[config.mk]
export PLATFORM = asap7
export DESIGN_NAME = fetch_engine
export DESIGN_NICKNAME = d
export VERILOG_FILES = /design/src/rtl/fetch_engine.sv
export SDC_FILE = /design/constraint.sdc
export NUM_CORES = 1
export LEC_CHECK = 0
export BUFFER_PORTS_ARGS = -buffer_cell BUFx2_ASAP7_75t_R
export CORE_ASPECT_RATIO = 0.5
export CORE_MARGIN = 1
export CORE_UTILIZATION = 30
export CORNER = BC
export DETAILED_ROUTE_END_ITERATION = 8
export MAX_ROUTING_LAYER = M5
export PLACE_DENSITY = 0.64
export SYNTH_ARGS = -nofsm -noshare
export SYNTH_HDL_FRONTEND = slang
export SYNTH_SLANG_ARGS = --single-unit
export TNS_END_PERCENT = 30
[constraint.sdc]
# times in ps, capacitances in fF
create_clock -name clk -period 200 [get_ports clk]
set_input_delay 10 -clock clk [delete_from_list [all_inputs] [get_ports clk]]
set_output_delay 10 -clock clk [all_outputs]
set_load 1 [all_outputs]
[src/rtl/fetch_engine.sv]
// Line-fetch responder for the cache. It accepts one command at a time from
// the read controller. A refill streams a line from external memory into the
// cache data memory. A writeback-and-refill first copies the victim line out
// to external memory, then refills. Each word passes through a
// request / wait-for-data / write sequence, so at most one external
// transaction and at most one data-memory access are outstanding at once.
module fetch_engine #(
  parameter int addr_width = 32,
  parameter int list_depth = 4,
  parameter int data_width = 32,
  parameter int list_width = 32
) (
  input  logic                                            clk,
  input  logic                                            rst,
  input  logic                                            fetch_req,
  input  logic [1:0]                                      fetch_cmd,
  input  logic [$clog2(list_depth)-1:0]                   fetch_tag,
  input  logic [addr_width-1:0]                           fetch_addr,
  input  logic [addr_width-1:0]                           fetch_wb_addr,
  output logic                                            fetch_gnt,
  output logic                                            fetch_done,
  output logic [$clog2(list_depth)+$clog2(list_width)-1:0] mem_waddr,
  output logic                                            mem_wen,
  output logic [data_width-1:0]                           mem_wdata,
  input  logic                                            mem_wready,
  output logic [$clog2(list_depth)+$clog2(list_width)-1:0] mem_raddr,
  output logic                                            mem_ren,
  input  logic                                            mem_rready,
  input  logic [data_width-1:0]                           mem_rdata,
  input  logic                                            mem_rdata_valid,
  output logic                                            ext_req,
  output logic                                            ext_we,
  output logic [addr_width-1:0]                           ext_addr,
  output logic [data_width-1:0]                           ext_wdata,
  input  logic                                            ext_gnt,
  input  logic [data_width-1:0]                           ext_rdata,
  input  logic                                            ext_rdata_valid
);

  localparam int TW = $clog2(list_depth);
  localparam int CW = $clog2(list_width);
  localparam int BW = addr_width - CW;

  typedef enum logic [2:0] {
    IDLE    = 3'd0,
    WB_RD   = 3'd1,
    WB_WAIT = 3'd2,
    WB_WR   = 3'd3,
    RF_REQ  = 3'd4,
    RF_WAIT = 3'd5,
    RF_WR   = 3'd6,
    DONE    = 3'd7
  } state_t;

  state_t                state_q;
  logic [CW-1:0]         cnt_q;
  logic [TW-1:0]         tag_q;
  logic [BW-1:0]         rf_base_q;
  logic [BW-1:0]         wb_base_q;
  logic [data_width-1:0] wb_data_q;
  logic [data_width-1:0] rf_data_q;

  logic [CW-1:0]         cnt_d;
  logic                  line_last;
  logic                  run;

  // The word offsets of the command addresses are meaningless: a line is
  // always transferred from word 0 upwards.
  logic                  unused_low_bits;
  assign unused_low_bits = ^{fetch_addr[CW-1:0], fetch_wb_addr[CW-1:0]};

  assign cnt_d     = cnt_q + CW'(1);
  assign line_last = (cnt_q == CW'(list_width - 1));
  assign run       = !rst;

  // Command sequencer: one word per request/wait/write round trip.
  always_ff @(posedge clk) begin
    if (rst) begin
      state_q   <= IDLE;
      cnt_q     <= '0;
      tag_q     <= '0;
      rf_base_q <= '0;
      wb_base_q <= '0;
      wb_data_q <= '0;
      rf_data_q <= '0;
    end else begin
      case (state_q)
        IDLE: begin
          if (fetch_req) begin
            tag_q     <= fetch_tag;
            rf_base_q <= fetch_addr[addr_width-1:CW];
            wb_base_q <= fetch_wb_addr[addr_width-1:CW];
            cnt_q     <= '0;
            case (fetch_cmd)
              2'b01:   state_q <= RF_REQ;
              2'b10:   state_q <= WB_RD;
              default: state_q <= DONE;
            endcase
          end
        end
        WB_RD: begin
          if (mem_rready) state_q <= WB_WAIT;
        end
        WB_WAIT: begin
          if (mem_rdata_valid) begin
            wb_data_q <= mem_rdata;
            state_q   <= WB_WR;
          end
        end
        WB_WR: begin
          if (ext_gnt) begin
            // Victim copied out completely: the refill restarts at word 0.
            cnt_q   <= line_last ? '0 : cnt_d;
            state_q <= line_last ? RF_REQ : WB_RD;
          end
        end
        RF_REQ: begin
          if (ext_gnt) state_q <= RF_WAIT;
        end
        RF_WAIT: begin
          if (ext_rdata_valid) begin
            rf_data_q <= ext_rdata;
            state_q   <= RF_WR;
          end
        end
        RF_WR: begin
          if (mem_wready) begin
            if (line_last) begin
              state_q <= DONE;
            end else begin
              cnt_q   <= cnt_d;
              state_q <= RF_REQ;
            end
          end
        end
        DONE: begin
          state_q <= IDLE;
        end
        default: begin
          state_q <= IDLE;
        end
      endcase
    end
  end

  // Outputs decode the registered state and are forced low while in reset.
  assign fetch_gnt  = run && (state_q == IDLE);
  assign fetch_done = run && (state_q == DONE);

  assign mem_ren    = run && (state_q == WB_RD);
  assign mem_raddr  = run ? {tag_q, cnt_q} : '0;
  assign mem_wen    = run && (state_q == RF_WR);
  assign mem_waddr  = run ? {tag_q, cnt_q} : '0;
  assign mem_wdata  = run ? rf_data_q : '0;

  assign ext_req    = run && ((state_q == WB_WR) || (state_q == RF_REQ));
  assign ext_we     = run && (state_q == WB_WR);
  assign ext_addr   = !run ? '0 :
                      (state_q == WB_WR) ? {wb_base_q, cnt_q} : {rf_base_q, cnt_q};
  assign ext_wdata  = run ? wb_data_q : '0;

endmodule
Word-level counts from Yosys, hierarchy flattened
Index checks and enable logic that the tools add are counted.

word-level totals
  output and inout port bits = 116
  register bits after elaboration = 128
  input port bits = 140
  word-level logic and storage cells = 63

operators by class
  add/subtract/negate cells = 1
  multiplexer cells = 22
  equality and inequality tests = 18
  reduce and logical (&&, ||, !) cells = 15

operators with widths
  kind                   count
  $mux W32               4
  $mux W5                5
  $mux W3                8
  $pmux W3 S8            1
  $ne A2 B2 Y1 const B   8
  $pmux W5 S3            1
  $eq A3 B3 Y1 const B   4
  $mux W7                1
  $reduce_and A7 Y1      1
  $eq A3 B2 Y1 const B   2
  $logic_and A1 B1 Y1    6
  $pmux W3 S2            1
  $reduce_and A2 Y1      3
  $add A5 B1 Y5 const B  1
  $eq A5 B5 Y1 const B   1
  $reduce_and A5 Y1      1
  $eq A3 B1 Y1 const B   1
  $logic_not A3 Y1       1
  $reduce_bool A3 Y1     1
  $eq A2 B1 Y1 const B   1
  $eq A2 B2 Y1 const B   1
  $mux W2                1
  $logic_not A1 Y1       1
  $logic_or A1 B1 Y1     1

Longest topological paths before layout
Gate-level depths: netlist of run 1.

  depth in word-level cells = 4
  gate-level depth with buffers = 8
  gate-level depth less buffers = 5

Worst setup path after synthesis of run 1
No wires, ideal clock.

  path type = flip-flop to flip-flop
  from = register cnt_q[0]
  to = register cnt_q[0]
  arrival = 191.4 ps
  library setup time = 15.0 ps
  cell stages (with the launch flop) = 8
  required time = 185.0 ps
  period minus slack after synthesis = 206.4 ps
  buffers on the path = 2
  slack = -6.4 ps
  cells stage by stage = DFFHQNx1 BUFx6f OR3x2 OR3x2 OA33x2 BUFx6f OR3x4 OAI21x1

between the ends
  word-level cells in the longest chain between the ends = 4
  elaborated cells on any way between the ends = 9
  classes of those cells = add/sub: 1; eq/ne: 2; mux: 5; reduce/logical: 1

RTL lines
  item                                           line      source
  start: declaration                             56        logic [CW-1:0] cnt_q;
  start signal: assignment                       113       cnt_q <= line_last ? '0 : cnt_d;
  start signal: assignment                       131       cnt_q <= cnt_d;
  $add A5 B1 Y5 or $eq A5 B5 Y1 (tied branches)  72, 73
  $mux W5, on equally long branches              128, 113
  $mux W5, on equally long branches              127, 111
  $pmux W5 S3                                    87        case (state_q)

Parallel ways exist; a longest one is shown, timed or not. The select of a mux whose other input is x is not followed.
A chain may end at the register's enable or synchronous reset.

Final worst setup path of run 1
  from = register state_q[0]
  to = output port ext_addr[30]

between the ends
  word-level cells in the longest chain between the ends = 3

RTL lines
  item                      line  source
  start: declaration        55    state_t state_q;
  start signal: assignment  114   state_q <= line_last ? RF_REQ : WB_RD;
  $eq A3 B2 Y1              159   (state_q == WB_WR) ? {wb_base_q, cnt_q} : {rf_base_q, cnt_q};
  $mux W32                  159
  $mux W32                  158   assign ext_addr = !run ? '0 :
  end: declaration          33    output logic [addr_width-1:0] ext_addr,

Every way passes these cells.

==> flow_summary_export.csv, run 1 <==
group,metric,value,unit
synthesis,netlist-cell-type-count,30,
clock_network,clk_transition_reported_paths,9,ps
die,dieArea,373.6,µm²
detailed_routing,route.m3.wl,1.433,mm
clock_network,clk_path_buf_depth,2,
detailed_routing,m4_wire_length,163,µm
synthesis,syn_avg_cell_area,0.1303,µm²
finish,area.growth.synth_to_final,64.36,%
global_route,largest_net_degree_at_the_start_of_global_routing,94,
timing,fmax,4424,MHz
clock_network,clkSinkCount,128,
timing,finalSetupViolCount,96,
timing,worst_max_slew_pin_slew,111.6,ps
worst_hold_path,hp-start,"mem_wready",
synthesis,post_synth_most_frequent_cells,"159 x NAND2x1_ASAP7_75t_R, 151 x OA211x2_ASAP7_75t_R, 128 x DFFHQNx1_ASAP7_75t_R",
timing,final.setup_skew,4.109,ps
place,place_worst_setup_slack,1.679,ps
setup_path,worst-path-max-fanout,16,
worst_hold_path,number_of_cells_on_the_worst_hold_path,5,
global_route,grt_first_pass_wirelength,3.687,mm
worst_hold_path,hold_path.class,"in -> reg",
detailed_routing,detail_route.wirelength,2.698,mm
synthesis,post_synthesis_cell_count,683,
synthesis,synthArstFlopShare,0,
place,io_buffers,245,
setup_path,critical_path.endpoint_type,"output port",
status,outcome,"complete, but fails checks",
clock_network,cts-buffers-inserted,17,
synthesis,yosys_warnings,1,
synthesis,syn-cell-area,88.97,µm²
power,static_power_due_to_leakage,0.09844,µW
finish,antenna_cells,0,
detailed_routing,top_layer_used,"M5",
setup_path,critical_path.reg2reg.startpoint,"state_q[0]",
clock_network,clock_tree_from_tritoncts,"built",
finish,multi_input_comb_area,44.72,µm²
worst_hold_path,min_to,"state_q[0]",
timing,final.setup.tns,-1119,ps
timing,setup_repair_after_global_routing_missed_its_margin,"true",
clock_network,clkLatencyLatePin,58,ps
detailed_routing,vias_per_cell,6.377,
finish,layout.core_utilization,0.5065,
timing,max-slew-margin-rel,0.6512,
setup_path,ff2ff_path_depth,11,
setup_path,setup.worst_path.class,"reg -> out",
finish,num-fill-cells,1314,
detailed_routing,detail_route.first_pass.iterations,3,
detailed_routing,detail_route.wirelength.m2,857,µm
clock_network,htree_num_levels,4,
setup_path,cp-start-kind,"flip-flop",
power,power_density,33410,nW/µm²
setup_path,worst_r2r_endpoint,"wb_base_q[21]",
die,dieHeight,14.18,µm
timing,finalWorstPathRequiredPeriod,226.1,ps
finish,ff_latch_area,37.35,µm²
detailed_routing,drc,0,
clock_network,cts.root.buffer_cell,"BUFx8_ASAP7_75t_R",
synthesis,net_count_after_synthesis,823,
global_route,grt_overflow,0,
power,p_total,4885,µW
die,start_util,0.3082,
global_route,vias_in_the_first_global_route,7947,
finish,final_layout_size_suffix_gt1_frac,0.6743,
synthesis,yosys.cell_count.top_type,"NAND2x1_ASAP7_75t_R",
timing,post-route-period-util,1.130,
detailed_routing,dr.first_iter.drc_count,132,
finish,nNetsFinal,1432,
global_route,grt_usage,0.09934,
die,placement_rows,44,
status,violated_checks,"setup timing",
setup_path,wp_data_arrival,216,ps
timing,layout_setup_ws,-26.06,ps
place,place.detailed.hpwl,1.631,mm
synthesis,synth_largest_type_area_fraction,0.4195,
die,die_extent_in_x,26.35,µm
detailed_routing,detail-route-antenna-nets,0,
setup_path,ff2ff_setup_slack,-16,ps
setup_path,cp_data_required_time,190,ps
place,globalplace.congestion,0.5968,
die,design.portCount,256,
timing,final_hold_viol_count,0,
timing,final_max_slew_viol_count,0,
synthesis,synth_area_leaders,"DFFHQNx1_ASAP7_75t_R 42%, OA211x2_ASAP7_75t_R 20%, NAND2x1_ASAP7_75t_R 16%",
synthesis,synth-seq-area-share,0.4195,
synthesis,synth_seq_cells,128,
power,max-vdd-ir-drop,9.753,mV
job,timing.max_cap.violations,0,
detailed_routing,dr_total_vias,8883,
detailed_routing,wl_per_cell,1.937,µm
synthesis,yosysTopAreaCell,"DFFHQNx1_ASAP7_75t_R",
die,core_area,288.7,µm²
synthesis,ys_flop_type,"DFFHQNx1_ASAP7_75t_R",
## metal layers
| metal | vias to the layer above | global-route usage |
|---|---|---|
| M4 | 248 | 0.02908 |
| M1 | 3537 | - |
| M6 | 0 | - |
| M2 | 4601 | 0.1349 |
| M5 | 0 | 0.04410 |
| M7 | - | - |
| M3 | 497 | 0.1653 |
## metrics by stage
step / area [µm²] / cells / hold slack [ps]
after CTS: 132.9 / 1226 / -29.12
after global placement: 108.7 / 983 / 32.45
after detailed placement: 108.7 / 983 / 32.55
after global routing: 146.2 / 1393 / 1.218
final: 146.2 / 1393 / 3.638
after floorplan: 88.97 / 683 / 21.08
## timing repair
item	in CTS	in global routing
setup buffers	4	6
hold endpoints to repair	124	122
gates cloned	1	2
pin swaps	5	13
endpoints found under the setup margin	29	101
hold buffers	206	159
resized for setup	33	19
## cell type report
| cell class | count | share of cell area |
|---|---|---|
| clock buffer | 28 | 0.05235 |
| tap | 88 | 0.01755 |
| inverter | 37 | 0.01117 |
| multi-input combinational | 442 | 0.3058 |
| timing repair buffer | 666 | 0.3555 |
| clock inverter | 4 | 0.002194 |
| sequential | 128 | 0.2555 |
## cell families (layout without fill, tap and decap cells)
logic type                Yosys count  count (layout)  synth area share
and+or+nand+nor                   268             268            0.2684
DFF                               128             128            0.4195
AOI/OAI and AO/OA                 173             173            0.2276
xor gates and xnor gates            1               1          0.001803
buffers and inverters             113             735           0.08260
## critical path: stages, from the launching register on
cell and delay [ps]:
DFFHQNx1_ASAP7_75t_R 40, BUFx6f_ASAP7_75t_R 17, NOR2x2_ASAP7_75t_R 10, AND2x4_ASAP7_75t_R 20, BUFx12f_ASAP7_75t_R 18, NAND2x1_ASAP7_75t_R 7
OA211x2_ASAP7_75t_R 27, BUFx3_ASAP7_75t_R 14
## worst max path at each step
| stage | start | depth (start not counted) | end | slack [ps] |
|---|---|---|---|---|
| after detailed placement | state_q[1] | 6 | wb_base_q[2] | 2 |
| after floorplan | cnt_q[0] | 7 | cnt_q[0] | -5 |
| after global routing | state_q[0] | 7 | ext_addr[31] | -32 |
| after CTS | state_q[0] | 7 | ext_addr[17] | -25 |
| after global placement | state_q[1] | 6 | wb_base_q[2] | 3 |
| final | state_q[0] | 7 | ext_addr[30] | -26 |
## power by group
group	internal, µW	switching, µW	leakage, µW
clock network	1090	483	0.00782
logic	994	764	0.0696
registers	1370	180	0.0210
total	3460	1430	0.0984
## cells in the final DEF, fill, tap and decap left out, types with 2 or more instances in the layout
| cell | n |
|---|---|
| OR2x2_ASAP7_75t_R | 3 |
| BUFx12_ASAP7_75t_R | 2 |
| OR4x1_ASAP7_75t_R | 2 |
| AND3x1_ASAP7_75t_R | 5 |
| BUFx12f_ASAP7_75t_R | 5 |
| NOR2x1_ASAP7_75t_R | 75 |
| OA33x2_ASAP7_75t_R | 2 |
| AND5x1_ASAP7_75t_R | 2 |
| AND4x1_ASAP7_75t_R | 4 |
| AOI211x1_ASAP7_75t_R | 2 |
| BUFx4f_ASAP7_75t_R | 5 |
| BUFx16f_ASAP7_75t_R | 16 |
| AOI21x1_ASAP7_75t_R | 2 |
| INVx1_ASAP7_75t_R | 36 |
| BUFx6f_ASAP7_75t_R | 20 |
| OAI21x1_ASAP7_75t_R | 5 |
| OA21x2_ASAP7_75t_R | 3 |
| NAND2x1_ASAP7_75t_R | 154 |
| INVx3_ASAP7_75t_R | 3 |
| OR3x1_ASAP7_75t_R | 3 |
| NOR3x1_ASAP7_75t_R | 2 |
| OA211x2_ASAP7_75t_R | 151 |
| OR3x2_ASAP7_75t_R | 4 |
| DFFHQNx1_ASAP7_75t_R | 126 |
| AND2x2_ASAP7_75t_R | 4 |
| BUFx2_ASAP7_75t_R | 587 |
| BUFx24_ASAP7_75t_R | 3 |
| AO21x1_ASAP7_75t_R | 5 |
| DFFHQNx2_ASAP7_75t_R | 2 |
| NAND2x2_ASAP7_75t_R | 5 |
| BUFx3_ASAP7_75t_R | 53 |
## sequential cells by signal, indices dropped and copies added (netlist names)
name       count
rf_data_q     32
wb_data_q     32
rf_base_q     27
wb_base_q     27
cnt_q          5
state_q        3
tag_q          2
Note: power is estimated with default switching activity, not from simulation.
==> run 2, diff against run 1 <==
--- a/config.mk
+++ b/config.mk
@@ -11,6 +11,7 @@
 export CORE_UTILIZATION = 30
 export CORNER = BC
 export DETAILED_ROUTE_END_ITERATION = 8
+export HOLD_SLACK_MARGIN = 6.0
 export MAX_ROUTING_LAYER = M5
 export PLACE_DENSITY = 0.64
 export SYNTH_ARGS = -nofsm -noshare
==> run 2 against run 1 <==
  * The flow still finishes with violations (setup timing)
  * Clock power about the same
  * Sequential share of layout area down 0.68 points
  * Fmax up 0.70%
  * Worst hold slack better by 2.8 ps
  * Worst setup slack better by 1.6 ps
  * Sequential cell count unchanged
  * Wire length up 2.9%
  * First-iteration DRC count up 6.1%
  * Clock-buffer cell count unchanged
  * Critical endpoint is now ext_addr[18]
  * Largest cell class unchanged
  * Highest routed layer unchanged
==> flow_summary_export.csv, run 2 (synthesis results as in run 1) <==
group,metric,value,unit
finish,reg.largest.list,"rf_data_q (32), wb_data_q (32)",
finish,area.growth.synth_to_final,68.86,%
finish,layout.cells.most_common_list,"642 x BUFx2_ASAP7_75t_R, 154 x NAND2x1_ASAP7_75t_R, 151 x OA211x2_ASAP7_75t_R",
detailed_routing,vias_per_cell,6.320,
global_route,grt_usage,0.09934,
setup_path,critical_path.reg2reg.startpoint,"state_q[0]",
global_route,largest_net_degree_at_the_start_of_global_routing,94,
place,placed_cells,983,
timing,worst_max_slew_pin_slew,168.7,ps
detailed_routing,wl_per_cell,1.918,µm
setup_path,critical_path.max_stage_delay,40,ps
die,die_extent_in_x,26.35,µm
timing,fmax,4455,MHz
detailed_routing,dr.first_iter.drc_count,140,
finish,filler_free_cell_count_of_the_finished_design,1448,
global_route,grt_first_pass_wirelength,3.687,mm
setup_path,sequence_of_cells_on_the_critical_path,"BUFx6f > NOR2x2 > AND2x4 > BUFx12f > NAND2x1 > OA211x2 > BUFx3",
place,dpl-instance-area,108.7,µm²
finish,layout.cells.most_common,"BUFx2_ASAP7_75t_R",
setup_path,cp_slowest_cell,"DFFHQNx1_ASAP7_75t_R",
power,max-vdd-ir-drop,10.46,mV
clock_network,clk_path_buf_depth,2,
worst_hold_path,hp-start,"fetch_req",
place,io_buffers,245,
timing,final_max_slew_viol_count,0,
detailed_routing,dr_total_vias,9151,
power,power_density,32730,nW/µm²
timing,finalWorstPathRequiredPeriod,224.5,ps
setup_path,wp_data_arrival,214,ps
job,timing.max_cap.violations,0,
die,core_area,288.7,µm²
power,p_total,4916,µW
worst_hold_path,hold_path.class,"in -> reg",
die,placement_rows,44,
detailed_routing,detail_route.first_pass.iterations,4,
setup_path,cp-start-kind,"flip-flop",
timing,post-route-period-util,1.122,
setup_path,cp_data_required_time,190,ps
clock_network,clkLatencyLatePin,59,ps
die,design.portCount,256,
die,dieHeight,14.18,µm
finish,antenna_cells,0,
finish,final_layout_size_suffix_gt1_frac,0.6875,
global_route,grt_overflow,0,
clock_network,clk_transition_reported_paths,9,ps
die,dieArea,373.6,µm²
global_route,vias_in_the_first_global_route,7947,
detailed_routing,detail_route.wirelength,2.777,mm
power,static_power_due_to_leakage,0.1008,µW
timing,setup_repair_after_global_routing_missed_its_margin,"true",
timing,final.setup_skew,4.252,ps
timing,max-slew-margin-rel,0.4727,
clock_network,clkSinkCount,128,
clock_network,cts.root.buffer_cell,"BUFx8_ASAP7_75t_R",
finish,nNetsFinal,1487,
timing,finalSetupViolCount,91,
clock_network,htree_num_levels,4,
place,place.detailed.hpwl,1.631,mm
timing,final_hold_viol_count,0,
setup_path,worstSetupStartpoint,"state_q[0]",
setup_path,setup.worst_path.class,"reg -> out",
finish,summed_area_of_non_filler_cells_in_the_final_layout,150.2,µm²
finish,layout.core_utilization,0.5204,
timing,layout_setup_ws,-24.48,ps
setup_path,worst-path-max-fanout,8,
detailed_routing,detail-route-antenna-nets,0,
setup_path,critical_path.endpoint_type,"output port",
clock_network,clock_tree_from_tritoncts,"built",
status,outcome,"complete, but fails checks",
status,violated_checks,"setup timing",
detailed_routing,drc,0,
die,start_util,0.3082,
clock_network,cts-buffers-inserted,17,
place,globalplace.congestion,0.5968,
-- run 2: path summary, 6_finish.rpt --
kind,slack (ps),cells after the start,to
max,-24,7,ext_addr[18]
min,6,5,state_q[1]
max reg2reg,-18,11,wb_base_q[21]
min reg2reg,50,2,cnt_q[4]
-- run 2: final cells by class --
cell class,instances,area [µm²]
Clock buffer,28,7.655
Clock inverter,4,0.3208
Fill cell,1277,138.5
Inverter,37,1.633
Multi-Input combinational cell,442,44.72
Sequential cell,128,37.35
Tap cell,88,2.566
Timing Repair Buffer,721,55.99
-- run 2: per-layer routing --
layer / vias to the layer above / wire length, µm / track usage
M4: 257 / 161 / 0.02908
M6: 0 / 0 / -
M2: 4722 / 871 / 0.1349
M7: - / 0 / -
M3: 525 / 1505 / 0.1653
M1: 3647 / - / -
M5: 0 / 239 / 0.04410
-- run 2: what timing repair did --
action                                 in CTS  in global routing
resized for setup                          33                 19
hold buffers                              206                214
setup buffers                               4                  6
cloned                                      1                  2
setup endpoints to repair                  29                101
pin swaps                                   5                 13
endpoints found under the hold margin     126                124
-- run 2: per-stage QoR --
step | hold WS [ps] | setup slack (ps) | setup TNS (ps)
2_1_floorplan | 21.08 | -5.432 | -7.371
3_3_place_gp | 32.45 | 2.923 | 0
3_5_place_dp | 32.55 | 1.679 | 0
4_1_cts | -29.12 | -25.20 | -864.8
5_1_grt | 5.971 | -31.79 | -1842
6_report | 6.438 | -24.48 | -1222
-- run 2: where the power goes --
group / switching, µW / internal, µW / total, µW / leakage [µW]
registers: 181 / 1370 / 1550 / 0.0210
logic: 773 / 1010 / 1790 / 0.0720
clock network: 483 / 1090 / 1580 / 0.00782
total: 1440 / 3480 / 4920 / 0.101
-- run 2: critical path: cells and delay by family, from the launching register on --
| family | cells | cell delay [ps] |
|---|---|---|
| flops | 1 | 40 |
| buf+inv | 3 | 48 |
| compound gates | 1 | 26 |
| simple gates | 3 | 36 |
==> run 3, diff against run 2 <==
--- a/config.mk
+++ b/config.mk
@@ -14,6 +14,7 @@
 export HOLD_SLACK_MARGIN = 6.0
 export MAX_ROUTING_LAYER = M5
 export PLACE_DENSITY = 0.64
+export SETUP_SLACK_MARGIN = 10.0
 export SYNTH_ARGS = -nofsm -noshare
 export SYNTH_HDL_FRONTEND = slang
 export SYNTH_SLANG_ARGS = --single-unit
==> run 3 against run 2 <==
  * The flow still finishes with violations (setup timing)
  * Clock power rose by 3%
  * Register-to-register slack better by 4 ps
  * Sequential cell count did not move
  * First-iteration DRC count rose by 34%
  * Die area is the same
  * Worst hold slack better by 0.61 ps
  * Highest routed layer unchanged
  * Fmax decreased by 2.5%
  * Design area decreased by 0.16%
  * Total power up 1.6%
  * Via count down 1.8%
==> flow_summary_export.csv, run 3 (synthesis results as in run 1) <==
group,metric,value,unit
die,dieHeight,14.18,µm
global_route,vias_in_the_first_global_route,7968,
detailed_routing,vias_per_cell,6.310,
timing,setup_repair_after_global_routing_missed_its_margin,"true",
detailed_routing,detail_route.wirelength.m2,892,µm
die,die_extent_in_x,26.35,µm
timing,finalSetupViolCount,33,
detailed_routing,drc,0,
place,place.detailed.hpwl,1.613,mm
finish,final_layout_size_suffix_gt1_frac,0.6916,
setup_path,critical_path.endpoint_type,"output port",
status,violated_checks,"setup timing",
status,outcome,"complete, but fails checks",
timing,post-route-period-util,1.151,
finish,num-fill-cells,1265,
setup_path,timing.critical_path.mode_cell,"BUFx6f_ASAP7_75t_R",
timing,worst_max_slew_pin_slew,105.6,ps
timing,timing.hold.ws,7.043,ps
power,static_power_due_to_leakage,0.1020,µW
timing,final.setup.tns,-761.2,ps
finish,ff_latch_area,37.35,µm²
clock_network,clk_transition_reported_paths,9,ps
setup_path,critical_path.max_stage_delay,45,ps
timing,finalWorstPathRequiredPeriod,230.3,ps
detailed_routing,top_layer_used,"M5",
timing,max-slew-margin-rel,0.6699,
finish,antenna_cells,0,
die,placement_rows,44,
setup_path,critical_path.reg2reg.startpoint,"state_q[0]",
worst_hold_path,hold_path.class,"in -> reg",
detailed_routing,dr.first_iter.drc_count,188,
die,design.portCount,256,
die,dieArea,373.6,µm²
finish,multi_input_comb_area,45.55,µm²
place,placed_cells,976,
power,power_density,33290,nW/µm²
timing,fmax,4343,MHz
global_route,largest_net_degree_at_the_start_of_global_routing,74,
place,globalplace.congestion,0.5856,
setup_path,worst-path-max-fanout,5,
timing,final_max_slew_viol_count,0,
setup_path,cp_data_required_time,190,ps
detailed_routing,dr_total_vias,8985,
detailed_routing,wl_per_cell,1.919,µm
clock_network,clk_path_buf_depth,2,
detailed_routing,detail-route-antenna-nets,0,
die,start_util,0.3082,
job,timing.max_cap.violations,0,
finish,layout.cells.most_common_list,"614 x BUFx2_ASAP7_75t_R, 151 x OA211x2_ASAP7_75t_R, 143 x NAND2x1_ASAP7_75t_R",
power,max-vdd-ir-drop,9.264,mV
timing,final.setup_skew,3.616,ps
detailed_routing,route.m3.wl,1.464,mm
finish,nNetsFinal,1463,
clock_network,clock_tree_from_tritoncts,"built",
worst_hold_path,hp-start,"fetch_addr[16]",
clock_network,cts-buffers-inserted,17,
finish,layout.cells.most_common,"BUFx2_ASAP7_75t_R",
finish,reg.largest.list,"rf_data_q (32), wb_data_q (32)",
setup_path,cp_slowest_cell,"DFFHQNx2_ASAP7_75t_R",
finish,area.growth.synth_to_final,68.60,%
timing,final_hold_viol_count,0,
setup_path,cp-start-kind,"flip-flop",
setup_path,sequence_of_cells_on_the_critical_path,"BUFx6f > NOR2x2 > AND2x4 > BUFx6f > NAND2x1 > OA211x2 > BUFx3",
setup_path,worstSetupStartpoint,"state_q[1]",
clock_network,clkLatencyLatePin,58,ps
detailed_routing,detail_route.first_pass.iterations,4,
place,io_buffers,245,
timing,layout_setup_ws,-30.28,ps
clock_network,clkSinkCount,128,
global_route,grt_overflow,0,
clock_network,cts.root.buffer_cell,"BUFx8_ASAP7_75t_R",
detailed_routing,m4_wire_length,145,µm
setup_path,wp_data_arrival,220,ps
setup_path,setup.worst_path.class,"reg -> out",
global_route,grt_usage,0.1022,
finish,filler_free_cell_count_of_the_finished_design,1424,
global_route,grt_first_pass_wirelength,3.767,mm
detailed_routing,detail_route.wirelength,2.733,mm
clock_network,htree_num_levels,4,
die,core_area,288.7,µm²
==> run 3: cell count changes in the layout (fill, tap and decap cells not counted), moves of 3 or more <==
| cell | change |
|---|---|
| BUFx6f_ASAP7_75t_R | +5 |
| BUFx12_ASAP7_75t_R | +4 |
| NAND2x1_ASAP7_75t_R | -11 |
| NAND2x2_ASAP7_75t_R | +11 |
| BUFx2_ASAP7_75t_R | -28 |
| BUFx3_ASAP7_75t_R | -3 |
==> run 3: power by group <==
part	internal, µW	switching [µW]
Combinational	1020	777
Sequential	1370	189
Clock	1150	482
==> run 3: path summary, 6_finish.rpt <==
kind                                 endpoint  slack [ps]  cells after the start
worst min-delay path            rf_base_q[11]           7                      5
worst max-delay path             ext_addr[23]         -30                      7
worst min register to register       cnt_q[4]          51                      2
worst max register to register     state_q[1]         -14                      8
==> run 3: stage by stage <==
step	cell area (µm²)	worst slack [ps]	total power, µW	util
2_1_floorplan	89.11	-5.432	2667	-
3_3_place_gp	107.8	1.098	2955	0.3733
3_5_place_dp	107.8	1.424	2966	0.3733
4_1_cts	133.6	-29.62	4780	0.4627
5_1_grt	150.0	-36.85	5124	0.5196
6_report	150.0	-30.28	4993	0.5196
==> run 3: per-layer routing <==
metal	GRT usage	up-vias
M5	0.04645	0
M2	0.1433	4706
M3	0.1651	437
M1	-	3599
M6	-	0
M7	-	-
M4	0.03000	243
==> run 3: area by class of cell <==
| class | instances | area share |
|---|---|---|
| clock buffer | 29 | 0.05365 |
| clock inverter | 3 | 0.001458 |
| inverter | 37 | 0.01118 |
| multi-input combinational | 442 | 0.3037 |
| sequential | 128 | 0.2490 |
| tap | 88 | 0.01711 |
| timing repair buffer | 697 | 0.3639 |
==> run 3: what timing repair did <==
action,in CTS,in global routing
setup endpoints to repair,40,97
gates cloned,4,0
pin swaps,9,34
resized for setup,59,36
hold buffers,206,192
endpoints found under the hold margin,126,124
setup buffers,7,7
==> run 3: critical path, delay by kind of cell (launching register included) <==
kind	cells	cell delay (ps)
buffers and inverters	3	48
and+or+nand+nor	3	38
DFF	1	45
AOI/OAI and AO/OA	1	26
